$ cat config.mk
export PLATFORM = ihp-sg13g2
export DESIGN_NAME = uart_gesture_reporter
export DESIGN_NICKNAME = d
export VERILOG_FILES = /design/src/rtl/uart_gesture_reporter.sv
export SDC_FILE = /design/constraint.sdc
export NUM_CORES = 1
export LEC_CHECK = 0
export ABC_AREA = 1
export BUFFER_PORTS_ARGS = -buffer_cell sg13g2_buf_2
export CORE_MARGIN = 17
export CORE_UTILIZATION = 40
export CTS_CLUSTER_DIAMETER = 80
export CTS_CLUSTER_SIZE = 7
export DETAILED_ROUTE_END_ITERATION = 16
export SYNTH_ARGS = -nofsm -noshare
export SYNTH_HDL_FRONTEND = slang
export SYNTH_SLANG_ARGS = --single-unit
$ cat constraint.sdc
create_clock -name clk -period 1.1 [get_ports clk]
set_input_delay 0.165 -clock clk [delete_from_list [all_inputs] [get_ports clk]]
set_output_delay 0.165 -clock clk [all_outputs]
set_load 0.01 [all_outputs]
$ cat src/rtl/uart_gesture_reporter.sv
// Gesture event queue plus ASCII line formatter driving an 8N1 serializer.
// Define CONF_HEX_EN to append " XX" (confidence in hex) before CRLF.
module uart_gesture_tx #(
  parameter int CPB = 104
) (
  input  logic       clk,
  input  logic       rst,
  input  logic       valid_i,
  input  logic [7:0] data_i,
  output logic       tx_o,
  output logic       busy_o
);
  localparam int CW = (CPB > 1) ? $clog2(CPB) : 1;
  localparam logic [CW-1:0] CMAX = CW'(CPB - 1);

  logic [CW-1:0] cnt_q;
  logic [3:0]    bit_q;
  logic [8:0]    sh_q;
  logic          tx_q;
  logic          busy_q;

  // bit_q counts finished bit periods: 0 start, 1..8 data, 9 stop
  always_ff @(posedge clk) begin
    if (rst) begin
      cnt_q  <= '0;
      bit_q  <= '0;
      sh_q   <= '1;
      tx_q   <= 1'b1;
      busy_q <= 1'b0;
    end else if (!busy_q) begin
      if (valid_i) begin
        sh_q   <= {1'b1, data_i};
        tx_q   <= 1'b0;
        busy_q <= 1'b1;
        cnt_q  <= '0;
        bit_q  <= '0;
      end
    end else if (cnt_q != CMAX) begin
      cnt_q <= cnt_q + CW'(1);
    end else begin
      cnt_q <= '0;
      if (bit_q == 4'd9) begin
        busy_q <= 1'b0;
        tx_q   <= 1'b1;
      end else begin
        tx_q  <= sh_q[0];
        sh_q  <= {1'b1, sh_q[8:1]};
        bit_q <= bit_q + 4'd1;
      end
    end
  end

  assign tx_o   = tx_q;
  assign busy_o = busy_q;
endmodule

module uart_gesture_reporter #(
  parameter int CLK_FREQ_HZ = 12_000_000,
  parameter int BAUD_RATE   = 115200,
  parameter int NUM_CLASSES = 4,
  parameter int CLASS_W     = 3,
  parameter int FIFO_DEPTH  = 4
) (
  input  logic                        clk,
  input  logic                        rst,
  input  logic [CLASS_W-1:0]          gesture_class,
  input  logic                        gesture_valid,
  input  logic [7:0]                  gesture_confidence,
  output logic                        uart_tx,
  output logic                        busy,
  output logic [$clog2(FIFO_DEPTH):0] fifo_level,
  output logic [7:0]                  drop_count
);
  localparam int CPB = CLK_FREQ_HZ / BAUD_RATE;
  localparam int AW  = $clog2(FIFO_DEPTH);
  localparam int LW  = AW + 1;
  localparam int NW  = CLASS_W + 1;
`ifdef CONF_HEX_EN
  localparam int FW = CLASS_W + 8;
  localparam logic [3:0] EXTRA = 4'd3;
`else
  localparam int FW = CLASS_W;
  localparam logic [3:0] EXTRA = 4'd0;
`endif
  localparam logic [LW-1:0] FULL = LW'(FIFO_DEPTH);
  localparam logic [NW-1:0] NCLS = NW'(NUM_CLASSES);

  typedef enum logic [2:0] {
    S_IDLE, S_POP, S_LOAD, S_SEND, S_WAIT
  } state_t;

  state_t state_q, state_d;

  logic [FW-1:0] mem_q [FIFO_DEPTH];
  logic [AW-1:0] wp_q, rp_q;
  logic [LW-1:0] lvl_q;
  logic [7:0]    drop_q;

  logic [CLASS_W-1:0] cls_q, cls_d;
  logic [3:0]         idx_q, idx_d;
  logic [3:0]         len_q, len_d;
  logic [7:0]         byte_q, byte_d;
  logic [7:0]         msg_byte;

  logic               in_rng, full, pop, push;
  logic [FW-1:0]      wdata, rdata;
  logic [CLASS_W-1:0] rcls;
  logic [2:0]         c3;
  logic [3:0]         tl;
  logic               tx_valid, ser_busy;

  function automatic logic [3:0] text_len(input logic [2:0] c);
    case (c)
      3'd1, 3'd2: return 4'd4;
      3'd3:       return 4'd5;
      default:    return 4'd2;
    endcase
  endfunction

  function automatic logic [7:0] txt_char(
    input logic [2:0] c,
    input logic [3:0] i
  );
    logic [39:0] s;
    case (c)
      3'd0:    s = {"UP", 24'h0};
      3'd1:    s = {"DOWN", 8'h0};
      3'd2:    s = {"LEFT", 8'h0};
      3'd3:    s = "RIGHT";
      default: s = {"G", 5'b00110, c, 24'h0};
    endcase
    s = s << {i, 3'b000};
    return s[39:32];
  endfunction

  assign in_rng = {1'b0, gesture_class} < NCLS;
  assign full   = lvl_q == FULL;
  assign pop    = state_q == S_POP;
  assign push   = gesture_valid && in_rng && (!full || pop);
  assign rdata  = mem_q[rp_q];
  assign rcls   = rdata[FW-1 -: CLASS_W];

`ifdef CONF_HEX_EN
  logic [7:0] conf_q, conf_d;

  function automatic logic [7:0] hex(input logic [3:0] n);
    return (n < 4'd10) ? {4'h3, n} : 8'h37 + {4'h0, n};
  endfunction

  assign wdata = {gesture_class, gesture_confidence};
`else
  logic unused_conf;
  assign unused_conf = ^gesture_confidence;
  assign wdata = gesture_class;
`endif

  always_ff @(posedge clk) begin
    if (push) mem_q[wp_q] <= wdata;
  end

  always_ff @(posedge clk) begin
    if (rst) begin
      wp_q   <= '0;
      rp_q   <= '0;
      lvl_q  <= '0;
      drop_q <= '0;
    end else begin
      if (push) wp_q <= wp_q + AW'(1);
      if (pop)  rp_q <= rp_q + AW'(1);
      case ({push, pop})
        2'b10:   lvl_q <= lvl_q + LW'(1);
        2'b01:   lvl_q <= lvl_q - LW'(1);
        default: ;
      endcase
      if (gesture_valid && in_rng && full && !pop && drop_q != 8'hFF)
        drop_q <= drop_q + 8'd1;
    end
  end

  // Byte at idx: text, optional " XX", then CR LF
  assign c3 = 3'(cls_q);
  assign tl = text_len(c3);

  always_comb begin
    msg_byte = 8'h0A;
    if (idx_q < tl) msg_byte = txt_char(c3, idx_q);
`ifdef CONF_HEX_EN
    else if (idx_q == tl)         msg_byte = 8'h20;
    else if (idx_q == tl + 4'd1)  msg_byte = hex(conf_q[7:4]);
    else if (idx_q == tl + 4'd2)  msg_byte = hex(conf_q[3:0]);
`endif
    else if (idx_q == len_q - 4'd2) msg_byte = 8'h0D;
  end

  always_comb begin
    state_d  = state_q;
    cls_d    = cls_q;
    idx_d    = idx_q;
    len_d    = len_q;
    byte_d   = byte_q;
    tx_valid = 1'b0;
`ifdef CONF_HEX_EN
    conf_d   = conf_q;
`endif
    unique case (state_q)
      S_IDLE: if (lvl_q != '0) state_d = S_POP;
      S_POP: begin
        cls_d   = rcls;
`ifdef CONF_HEX_EN
        conf_d  = rdata[7:0];
`endif
        idx_d   = '0;
        len_d   = text_len(3'(rcls)) + 4'd2 + EXTRA;
        state_d = S_LOAD;
      end
      S_LOAD: begin
        byte_d  = msg_byte;
        state_d = S_SEND;
      end
      S_SEND: begin
        if (!ser_busy) begin
          tx_valid = 1'b1;
          state_d  = S_WAIT;
        end
      end
      S_WAIT: begin
        if (ser_busy) begin
          if (idx_q == len_q - 4'd1) begin
            state_d = S_IDLE;
          end else begin
            idx_d   = idx_q + 4'd1;
            state_d = S_LOAD;
          end
        end
      end
      default: state_d = S_IDLE;
    endcase
  end

  always_ff @(posedge clk) begin
    if (rst) begin
      state_q <= S_IDLE;
      cls_q   <= '0;
      idx_q   <= '0;
      len_q   <= '0;
      byte_q  <= '0;
`ifdef CONF_HEX_EN
      conf_q  <= '0;
`endif
    end else begin
      state_q <= state_d;
      cls_q   <= cls_d;
      idx_q   <= idx_d;
      len_q   <= len_d;
      byte_q  <= byte_d;
`ifdef CONF_HEX_EN
      conf_q  <= conf_d;
`endif
    end
  end

  uart_gesture_tx #(.CPB(CPB)) u_ser (
    .clk     (clk),
    .rst     (rst),
    .valid_i (tx_valid),
    .data_i  (byte_q),
    .tx_o    (uart_tx),
    .busy_o  (ser_busy)
  );

  assign busy       = (state_q != S_IDLE) || (lvl_q != '0) || ser_busy;
  assign fifo_level = lvl_q;
  assign drop_count = drop_q;
endmodule

==> results.env, run 1 <==
STARTPOINT='state_q[2]'
GRT_USAGE=0.0606
REG2REG_SETUP_SLACK_NS=-0.08
FIN_CELLS=677
DP.CELLS=616
REG2REG_FROM='state_q[2]'
SYNTH_COMMONEST_CELLS='dfrbpq_1 (70), nand2_1 (65), a21oi_1 (64), inv_1 (63), o21ai_1 (46)'
HOLDCRITSTARTPOINT='gesture_class[1]'
CTS_TREE='built'
FINALSETUPVIOLATIONS=32
FAILING_CHECKS='fanout limit, setup timing'
DRTANTENNAVIOLNETS=0
WHS_PATH_DEPTH=3
YOSYS_MOST_USED_DFF='dfrbpq_1'
NUMBER_OF_ANTENNA_VIOLATIONS_AT_THE_FIRST_CHECK_IN_GLOBAL_ROUTING=0
FIN_CRIT_SH=1.08
PLACEABLECOREAREA_MM2=0.0170
NETLIST.AREA_LEADER.SHARE=0.486
HOLD_CLASS='input port to flop'
FINAL_LAYOUT_SIZE_SUFFIX_GT1_FRAC=0.192
SYNTH.AREA.TOP_CELLS='dfrbpq_1 (49%), a21oi_1 (8.2%), nand2_1 (6.7%), o21ai_1 (5.9%), inv_1 (4.9%)'
DETAILED_ROUTER_S_FIRST_ITERATION_VIOLATION_COUNT=210
HOLD_VIOL_FINAL=0
SYN_AREA_PER_CELL_UM2=14.5
FP.DIEAREA_MM2=0.0278
CTS.HTREE.LEVELS=4
FP.DIEH_UM=167
SYNTH_MOST_COMMON_CELL='dfrbpq_1'
DRTPASS1ITERATIONS=4
EFFECTIVE_UTILIZATION_AT_FLOORPLAN=0.414
CTS_BUFFERS=17
LAYOUT.NETS=683
WORST_R2R_ENDPOINT='wp_q[1]'
FILLER_CELL_COUNT=981
VIAS_PER_CELL=5.29
CTS.PATH.MAX_BUFFERS=2
CLOCK_SKEW_NS=0.00279
RUN_STATUS='complete, but fails checks'
HPWLAFTERDP_UM=8590
POST-ROUTE-UTIL=0.521
TAP-CELL-COUNT=0
ROUTED_WIRELENGTH_UM=12000
POSTLAYOUTSETUPSLACKWORST_NS=-0.0890
SYNTH_TOP_AREA_CELL='dfrbpq_1'
AREA_GROWTH_PCT=25.7
RELSLEWSLACK=0.923
GRT_START_MAX_NET_PINS=17
FIRST_GLOBAL_VIAS=3565
PLACE_CONGESTION=0.464
WORSTSETUPENDPOINTTYPE='primary output'
IRDROPWORSTVDD_uV=30200
SYN_INST=486
WORSTPATHREQUIRED_NS=0.94
SYNTH.YOSYS.WARNINGS=1
DIE-WIDTH_UM=167
FANOUT_VIOLATIONS=1
DR_TOTAL_VIAS=3581
CLOCK_LATENCY_NS=0.33
TIMING.FMAX_MHz=841
POWER.STATIC_LEAKAGE_nW=552
HOLD_PATH_END='mem_q[1][1]'
RSZ0062_AT_GRT='yes'
CRITPATHMAXFANOUT=2
CRIT_ARRIVAL_NS=1.02
DRC_ERRORS=0
PORTBUFFERS=18
FF2FF_PATH_DEPTH=11
TIMING.MAX_CAP.VIOLATIONS=0
STD_CELL_ROWS=34
POWER_PER_CELL_AREA_mW_PER_MM2=927
PLACE_WORST_SETUP_SLACK_NS=-0.0265
POSTSYNTHREGISTERBITS=70
SLEW_VIOLS_FINAL=0
CLOCKROOTBUFFER='buf_4'
PATH_CLK_SLEW_NS=0.03
GRT_FIRST_PASS_WIRELENGTH_UM=20000
ANTENNA_CELLS_INSERTED=0
START_KIND='flop'
CRITICAL_PATH_CLASS='flop to primary output'
BOUNDARYPINS=27
WL_PER_CELL_UM=17.8
SYNTH.DISTINCT_CELLS=32
CTS_NUM_SINKS=70
WORST-SLEW-PIN-TRANSITION_NS=0.193
REMAINING_GLOBAL_ROUTE_OVERFLOW=0
POST-ROUTE-MIN-PERIOD_NS=1.19
SYNTH_AREA_MM2=0.00705
SYNTH.YOSYS.SEQ_AREA_SHARE=0.486
flip-flops by register name, summed over array words and instances (netlist names), named ones only:
name and count:
wp_q 2, drop_count 8, mem_q 12, u_ser.busy_o 1, u_ser.sh_q 8, rp_q 2
idx_q 4, byte_q 7, u_ser.tx_o 1, state_q 3, c3 3, fifo_level 3
u_ser.cnt_q 7, u_ser.bit_q 4, len_q 3
per-layer routing:
| metal | routed length [um] | up-vias | track usage |
|---|---|---|---|
| Metal1 | - | 1947 | - |
| Metal2 | 6740 | 1554 | 0.161 |
| Metal3 | 4930 | 78 | 0.0904 |
| Metal4 | 356 | 2 | 0 |
| Metal5 | 0 | - | 0 |
metrics by stage:
stage,setup TNS [ns],cell area [um2],hold WS (ns),total power [mW]
detailed placement,-0.150,7930,0.269,6.11
global route,-4.90,8860,0.0570,8.70
global placement,0,7930,0.266,6.07
finish,-1.14,8860,0.0716,8.22
floorplan,0,7550,0.251,5.66
CTS,-0.192,8570,0.0550,8.11
report_power, final:
group          internal (mW)  switching [mW]
Sequential              4.05           0.245
Combinational          0.886            1.16
Clock                   1.12           0.749
critical path: stages, from the launching register on:
cell	delay (ns)
dfrbpq_2	0.19
buf_8	0.07
nor2_2	0.05
inv_2	0.04
nor4_2	0.16
nand2_2	0.09
buf_2	0.10
how the worst max path moves through the flow:
| stage | endpoint | cells past startpoint |
|---|---|---|
| global route | busy | 6 |
| CTS | busy | 6 |
| global placement | idx_q[1] | 11 |
| detailed placement | drop_count[2] | 8 |
| finish | busy | 6 |
| floorplan | u_ser.sh_q[7] | 10 |
timing repair:
action	CTS	global route
setup endpoints to repair	16	59
resized for setup	19	45
setup buffers	20	22
hold endpoints to repair	0	0
pin swaps	13	15
hold buffers	0	0
logic make-up after synthesis:
logic type,Yosys count,share of synthesized area
xor gates and xnor gates,9,0.0185
AOI/OAI and AO/OA,125,0.171
other,1,0.00103
DFF,70,0.486
buffers and inverters,89,0.0942
and+or+nand+nor,192,0.229
area by class of cell:
cell class	count	area (um2)	area share
Multi-Input combinational cell	326	3090	0.349
Tie cell	70	508	0.0573
Clock inverter	10	54.4	0.00614
Timing Repair Buffer	116	967	0.109
Sequential cell	70	3440	0.388
Clock buffer	17	392	0.0442
Inverter	68	408	0.0461
layout by cell type (no fill, tap or decap), types with 13 or more instances in the layout:
master,instances
inv_1,63
nor2_1,33
dfrbpq_1,64
tiehi,70
nand2_2,13
nor2_2,17
buf_1,77
nand2_1,59
nand3_1,17
o21ai_1,46
a21oi_1,60
buf_8,19
buf_2,34
(Power assumes the default switching activity.)
==> run 2: changes to the inputs <==
- SKIP_CTS_REPAIR_TIMING: not set -> 1
==> run 2 against run 1 <==
  * Non-clock buffer count decreased by 9
  * Count of clock-buffer cells in the layout is the same
  * Clock skew hardly changed
  * Sequential share of layout area is 0.32 points higher
  * Sequential power barely moved
  * The run still ends with fanout limit, setup timing unresolved
  * Cell area down 0.96%
  * Routed wire length decreased by 0.50%
  * Flip-flop and latch count unchanged
==> results.env, run 2 (synthesized netlist as in run 1, its figures left out) <==
WORST-SLEW-PIN-TRANSITION_NS=0.225
GRT_FIRST_PASS_WIRELENGTH_UM=19200
CTS_TREE='built'
POWER.STATIC_LEAKAGE_nW=553
CRITICAL_PATH_CLASS='flop to primary output'
PORTBUFFERS=18
DETAILED_ROUTER_S_FIRST_ITERATION_VIOLATION_COUNT=211
NUMBER_OF_ANTENNA_VIOLATIONS_AT_THE_FIRST_CHECK_IN_GLOBAL_ROUTING=0
FIN_CELLS=668
FANOUT_VIOLATIONS=1
IRDROPWORSTVDD_uV=30200
FP.DIEH_UM=167
POWER_FRAC_SEQ=0.524
GRT_START_MAX_NET_PINS=17
GLOBAL_ROUTE.USAGE.METAL3=0.0897
CTS.PATH.MAX_BUFFERS=2
DRTPASS1ITERATIONS=4
CELL_INT_POWER_mW=6.04
RUN_STATUS='complete, but fails checks'
PWR-SHARE-COMB=0.247
CP_NUM_BUF_INV=4
CRITPATHMAXFANOUT=3
FINALSETUPVIOLATIONS=16
REGISTERS.TOP_BY_FF_COUNT='mem_q'
DRTANTENNAVIOLNETS=0
DP.CELLS=616
TAP-CELL-COUNT=0
CTS.HTREE.LEVELS=4
HPWLAFTERDP_UM=8590
STD_CELL_ROWS=34
REMAINING_GLOBAL_ROUTE_OVERFLOW=0
LEADING_CELL_TYPE_IN_THE_LAYOUT_FILL_AND_TAPS_EXCLUDED='buf_1'
POWER_PER_CELL_AREA_mW_PER_MM2=933
FINAL_CELL_MIX='buf_1 (72), tiehi (70), dfrbpq_1 (67)'
POST-ROUTE-MIN-PERIOD_NS=1.28
GLOBAL_ROUTE_METAL2_USAGE=0.150
CLOCKPOWERSHARE=0.229
FIRST_GLOBAL_VIAS=3497
CLOCK_SKEW_NS=0.00274
RELSLEWSLACK=0.910
VIAS_PER_CELL=5.23
FP.DIEAREA_MM2=0.0278
EFFECTIVE_UTILIZATION_AT_FLOORPLAN=0.414
CTS_NUM_SINKS=70
PATH_CLK_SLEW_NS=0.03
CRIT_PATH_TOP_DELAY_CELL='dfrbpq_1'
TIMING.MAX_CAP.VIOLATIONS=0
CLOCK_LATENCY_NS=0.33
AREA_GROWTH_PCT=24.5
DR_TOTAL_VIAS=3496
DIE-WIDTH_UM=167
PLACEABLECOREAREA_MM2=0.0170
HOLD_VIOL_FINAL=0
FAILING_CHECKS='fanout limit, setup timing'
TIMING.CRITICAL_PATH.MAX_DELAY_FAMILY='buffers and inverters'
FINAL_LAYOUT_SIZE_SUFFIX_GT1_FRAC=0.184
ROUTED_WIRELENGTH_UM=12000
SETUP_TNS_NS=-0.478
TIMING.FMAX_MHz=783
LAYOUT.NETS=674
WORSTPATHCELLLIST='buf_2, nor2_2, inv_2, nor4_2, buf_1, nand2_2, buf_2'
TOP_USAGE_LAYER_GRT='Metal2'
BOUNDARYPINS=27
GRT_USAGE=0.0582
CRIT_ARRIVAL_NS=1.11
START_KIND='flop'
FIN_CRIT_SH=1.16
DRC_ERRORS=0
TOTAL_SWITCHING_POWER_mW=2.15
FILLER_CELL_COUNT=1002
PLACE_CONGESTION=0.464
SWITCHING_PORTION_OF_TOTAL_POWER=0.262
CLOCKROOTBUFFER='buf_4'
CTS_BUFFERS=17
SLEW_VIOLS_FINAL=0
GRT_USE_METAL4=0
WORST_PATH_LARGEST_CELL_DELAY_NS=0.18
LARGEST_REGISTER_FFS=12
WL_PER_CELL_UM=17.9
WORSTPATHREQUIRED_NS=0.94
ANTENNA_CELLS_INSERTED=0
HOLD_CLASS='input port to flop'
POSTLAYOUTSETUPSLACKWORST_NS=-0.177
MOST_USED_CELL_ALONG_THE_CRITICAL_PATH='buf_2'
WORSTSETUPENDPOINTTYPE='primary output'
RSZ0062_AT_GRT='yes'
[run 2: area by class of cell]
cell class	instances	area, um2	area share
flip-flops and latches	70	3430	0.391
multi-input cells	326	3100	0.353
clock buffers	17	392	0.0446
clock inverters	10	54.4	0.00620
tie cells	70	508	0.0579
repair buffers	107	884	0.101
inverters	68	405	0.0461
[run 2: layer usage]
layer	wire, um	share of wire
Metal2	6810	0.57
Metal3	4890	0.41
Metal4	266	0.022
Metal5	0	0
[run 2: worst paths after layout]
check | start | end | slack [ns] | cells past startpoint
max | state_q[2] | busy | -0.18 | 7
min | gesture_class[1] | mem_q[1][1] | 0.07 | 3
max reg2reg | drop_count[0] | drop_count[0] | -0.07 | 10
min reg2reg | mem_q[1][2] | mem_q[1][2] | 0.28 | 1
[run 2: per-stage QoR]
| stage | setup WS [ns] | hold WS (ns) | cell area [um2] | util | power [mW] |
|---|---|---|---|---|---|
| floorplan | 0.0321 | 0.251 | 7550 | - | 5.66 |
| global placement | 0.00766 | 0.266 | 7930 | 0.465 | 6.07 |
| detailed placement | -0.0265 | 0.269 | 7930 | 0.465 | 6.11 |
| CTS | -0.259 | 0.0550 | 8370 | 0.492 | 8.01 |
| global route | -0.310 | 0.0583 | 8780 | 0.516 | 8.67 |
| finish | -0.177 | 0.0724 | 8780 | 0.516 | 8.19 |
[run 2: power groups by stage]
stage / clock, mW / combinational, mW / sequential (mW)
final: 1.87 / 2.02 / 4.29
after global routing: 2.04 / 2.29 / 4.34
after CTS: 1.93 / 1.81 / 4.28
after detailed placement: 0 / 1.80 / 4.31
after global placement: 0 / 1.76 / 4.30
after floorplan: 0 / 1.43 / 4.23
[run 2: tightest hold or removal path: stages]
cell     delay, ns
buf_2         0.06
inv_1         0.07
a21oi_1       0.07
==> run 3: changes to the inputs <==
- CORE_UTILIZATION: 40 -> 35
==> run 3 against run 2 <==
  * The run still ends with fanout limit, setup timing unresolved
  * Critical path type unchanged
  * Count of clock-buffer cells in the layout unchanged
  * Critical endpoint unchanged
  * Final cell count increased by 0.90%
  * Clock skew increased by 0.0068 ns
  * Flip-flop and latch count unchanged
  * Combinational power increased by 7%
  * First-iteration DRC count decreased by 35%
  * Die area increased by 11%
==> results.env, run 3 (synthesized netlist as in run 1, its figures left out) <==
FP.DIEAREA_MM2=0.0310
SLEW_VIOLS_FINAL=0
AREA_GROWTH_PCT=32.3
CRITPATHMAXFANOUT=3
STARTPOINT='state_q[0]'
FF2FF_PATH_DEPTH=11
POWER_PER_CELL_AREA_mW_PER_MM2=1030
FAILING_CHECKS='fanout limit, setup timing'
REPORT.POWER.TOTAL_mW=9.60
FINALSETUPVIOLATIONS=17
WORSTPATHCELLLIST='buf_8, nor2_2, inv_2, nor4_2, buf_1, nand2_2, buf_2'
CTS.HTREE.LEVELS=4
CTS_NUM_SINKS=70
WORST-SLEW-PIN-TRANSITION_NS=0.192
WL_PER_CELL_UM=18.0
ANTENNA_CELLS_INSERTED=0
CRITICAL_PATH_CLASS='flop to primary output'
DP.CELLS=621
PORTBUFFERS=18
WHS_PATH_DEPTH=2
PLACE_CONGESTION=0.477
GRT_USAGE=0.0533
HOLD_CLASS='input port to flop'
POSTPLACECELLAREA_MM2=0.00799
FIN_CRIT_SH=1.12
REG2REG_FROM='state_q[0]'
SWITCHING_PORTION_OF_TOTAL_POWER=0.250
WORSTPATHREQUIRED_NS=0.94
RSZ0062_AT_GRT='yes'
HPWLAFTERDP_UM=8920
HOLD_VIOL_FINAL=0
CLOCKROOTBUFFER='buf_8'
FP.DIEH_UM=176
REGISTERS.TOP_BY_FF_COUNT='mem_q'
REMAINING_GLOBAL_ROUTE_OVERFLOW=0
POST-ROUTE-MIN-PERIOD_NS=1.23
PLACEABLECOREAREA_MM2=0.0198
WORSTSETUPENDPOINTTYPE='primary output'
DRTANTENNAVIOLNETS=0
FIN_CELLS=674
FINAL_LAYOUT_SIZE_SUFFIX_GT1_FRAC=0.224
POST-ROUTE-UTIL=0.471
DRTPASS1ITERATIONS=4
FINAL_CELL_MIX='tiehi (70), buf_1 (67), inv_1 (65)'
RUN_STATUS='complete, but fails checks'
FANOUT_VIOLATIONS=1
LARGEST_REGISTER_FFS=12
PLACE_WORST_SETUP_SLACK_NS=-0.0931
TOTAL_SWITCHING_POWER_mW=2.39
CTS_BUFFERS=17
DRC_ERRORS=0
CRIT_PATH_TOP_DELAY_CELL='dfrbpq_2'
FIRST_GLOBAL_VIAS=3474
RELSLEWSLACK=0.923
CLOCK_SKEW_NS=0.00956
BOUNDARYPINS=27
POSTLAYOUTSETUPSLACKWORST_NS=-0.127
DIE-WIDTH_UM=176
CTS_TREE='built'
WORST_PATH_LARGEST_CELL_DELAY_NS=0.19
GRT_START_MAX_NET_PINS=17
IRDROPWORSTVDD_uV=13200
GRT_FIRST_PASS_WIRELENGTH_UM=19400
CRIT_ARRIVAL_NS=1.06
TIMING.FMAX_MHz=815
STDCELL_AREA_MM2=0.00933
VIAS_PER_CELL=5.25
LAYOUT.NETS=680
LEADING_CELL_TYPE_IN_THE_LAYOUT_FILL_AND_TAPS_EXCLUDED='tiehi'
EFFECTIVE_UTILIZATION_AT_FLOORPLAN=0.356
HOLDCRITSTARTPOINT='rst'
NUMBER_OF_ANTENNA_VIOLATIONS_AT_THE_FIRST_CHECK_IN_GLOBAL_ROUTING=0
POWER.STATIC_LEAKAGE_nW=706
TAP-CELL-COUNT=0
PWR-SHARE-COMB=0.227
STD_CELL_ROWS=37
TIMING.MAX_CAP.VIOLATIONS=0
DR_TOTAL_VIAS=3539
DETAILED_ROUTER_S_FIRST_ITERATION_VIOLATION_COUNT=137
POWER_FRAC_SEQ=0.448
PATH_CLK_SLEW_NS=0.03
CELL_INT_POWER_mW=7.20
START_KIND='flop'
CLOCK_LATENCY_NS=0.30
ROUTED_WIRELENGTH_UM=12200
CTS.PATH.MAX_BUFFERS=2
CLOCKPOWERSHARE=0.325
run 3: cell count changes in the layout (fill, tap and decap cells not counted), sizes merged:
cell	change
buf	+6
run 3: final timing paths:
check / endpoint / slack [ns]
min reg2reg: mem_q[3][2] / 0.28
max: busy / -0.13
max reg2reg: fifo_level[2] / -0.07
min: u_ser.bit_q[3] / 0.04
run 3: layout make-up:
class | instances | area [um2]
fill | 1187 | 10500
sequential | 70 | 3440
multi-input combinational | 326 | 3160
timing repair buffer | 113 | 998
clock buffer | 17 | 749
tie | 70 | 508
inverter | 68 | 423
clock inverter | 10 | 54.4
run 3: power by group through the flow:
| stage | registers [mW] | clock network (mW) | logic, mW |
|---|---|---|---|
| CTS | 4.28 | 3.19 | 1.83 |
| global route | 4.35 | 3.30 | 2.41 |
| global placement | 4.30 | 0 | 1.77 |
| floorplan | 4.23 | 0 | 1.43 |
| finish | 4.30 | 3.12 | 2.17 |
| detailed placement | 4.31 | 0 | 1.82 |
run 3: stage by stage:
stage	setup TNS (ns)	hold WS [ns]
final	-0.471	0.0420
after global routing	-3.64	0.0402
after CTS	-1.12	0.0339
after detailed placement	-0.808	0.272
after global placement	-0.226	0.270
after floorplan	0	0.251
run 3: layer usage:
metal	track usage	wire [um]	vias up
Metal3	0.0860	5090	92
Metal5	0	0	-
Metal4	0.00102	425	0
Metal1	-	-	1945
Metal2	0.131	6640	1502
run 3: critical path: cells and delay by family, from the launching register on:
kind / cells / cell delay [ns]
buffers and inverters: 4 / 0.32
DFF: 1 / 0.19
and+or+nand+nor: 3 / 0.27
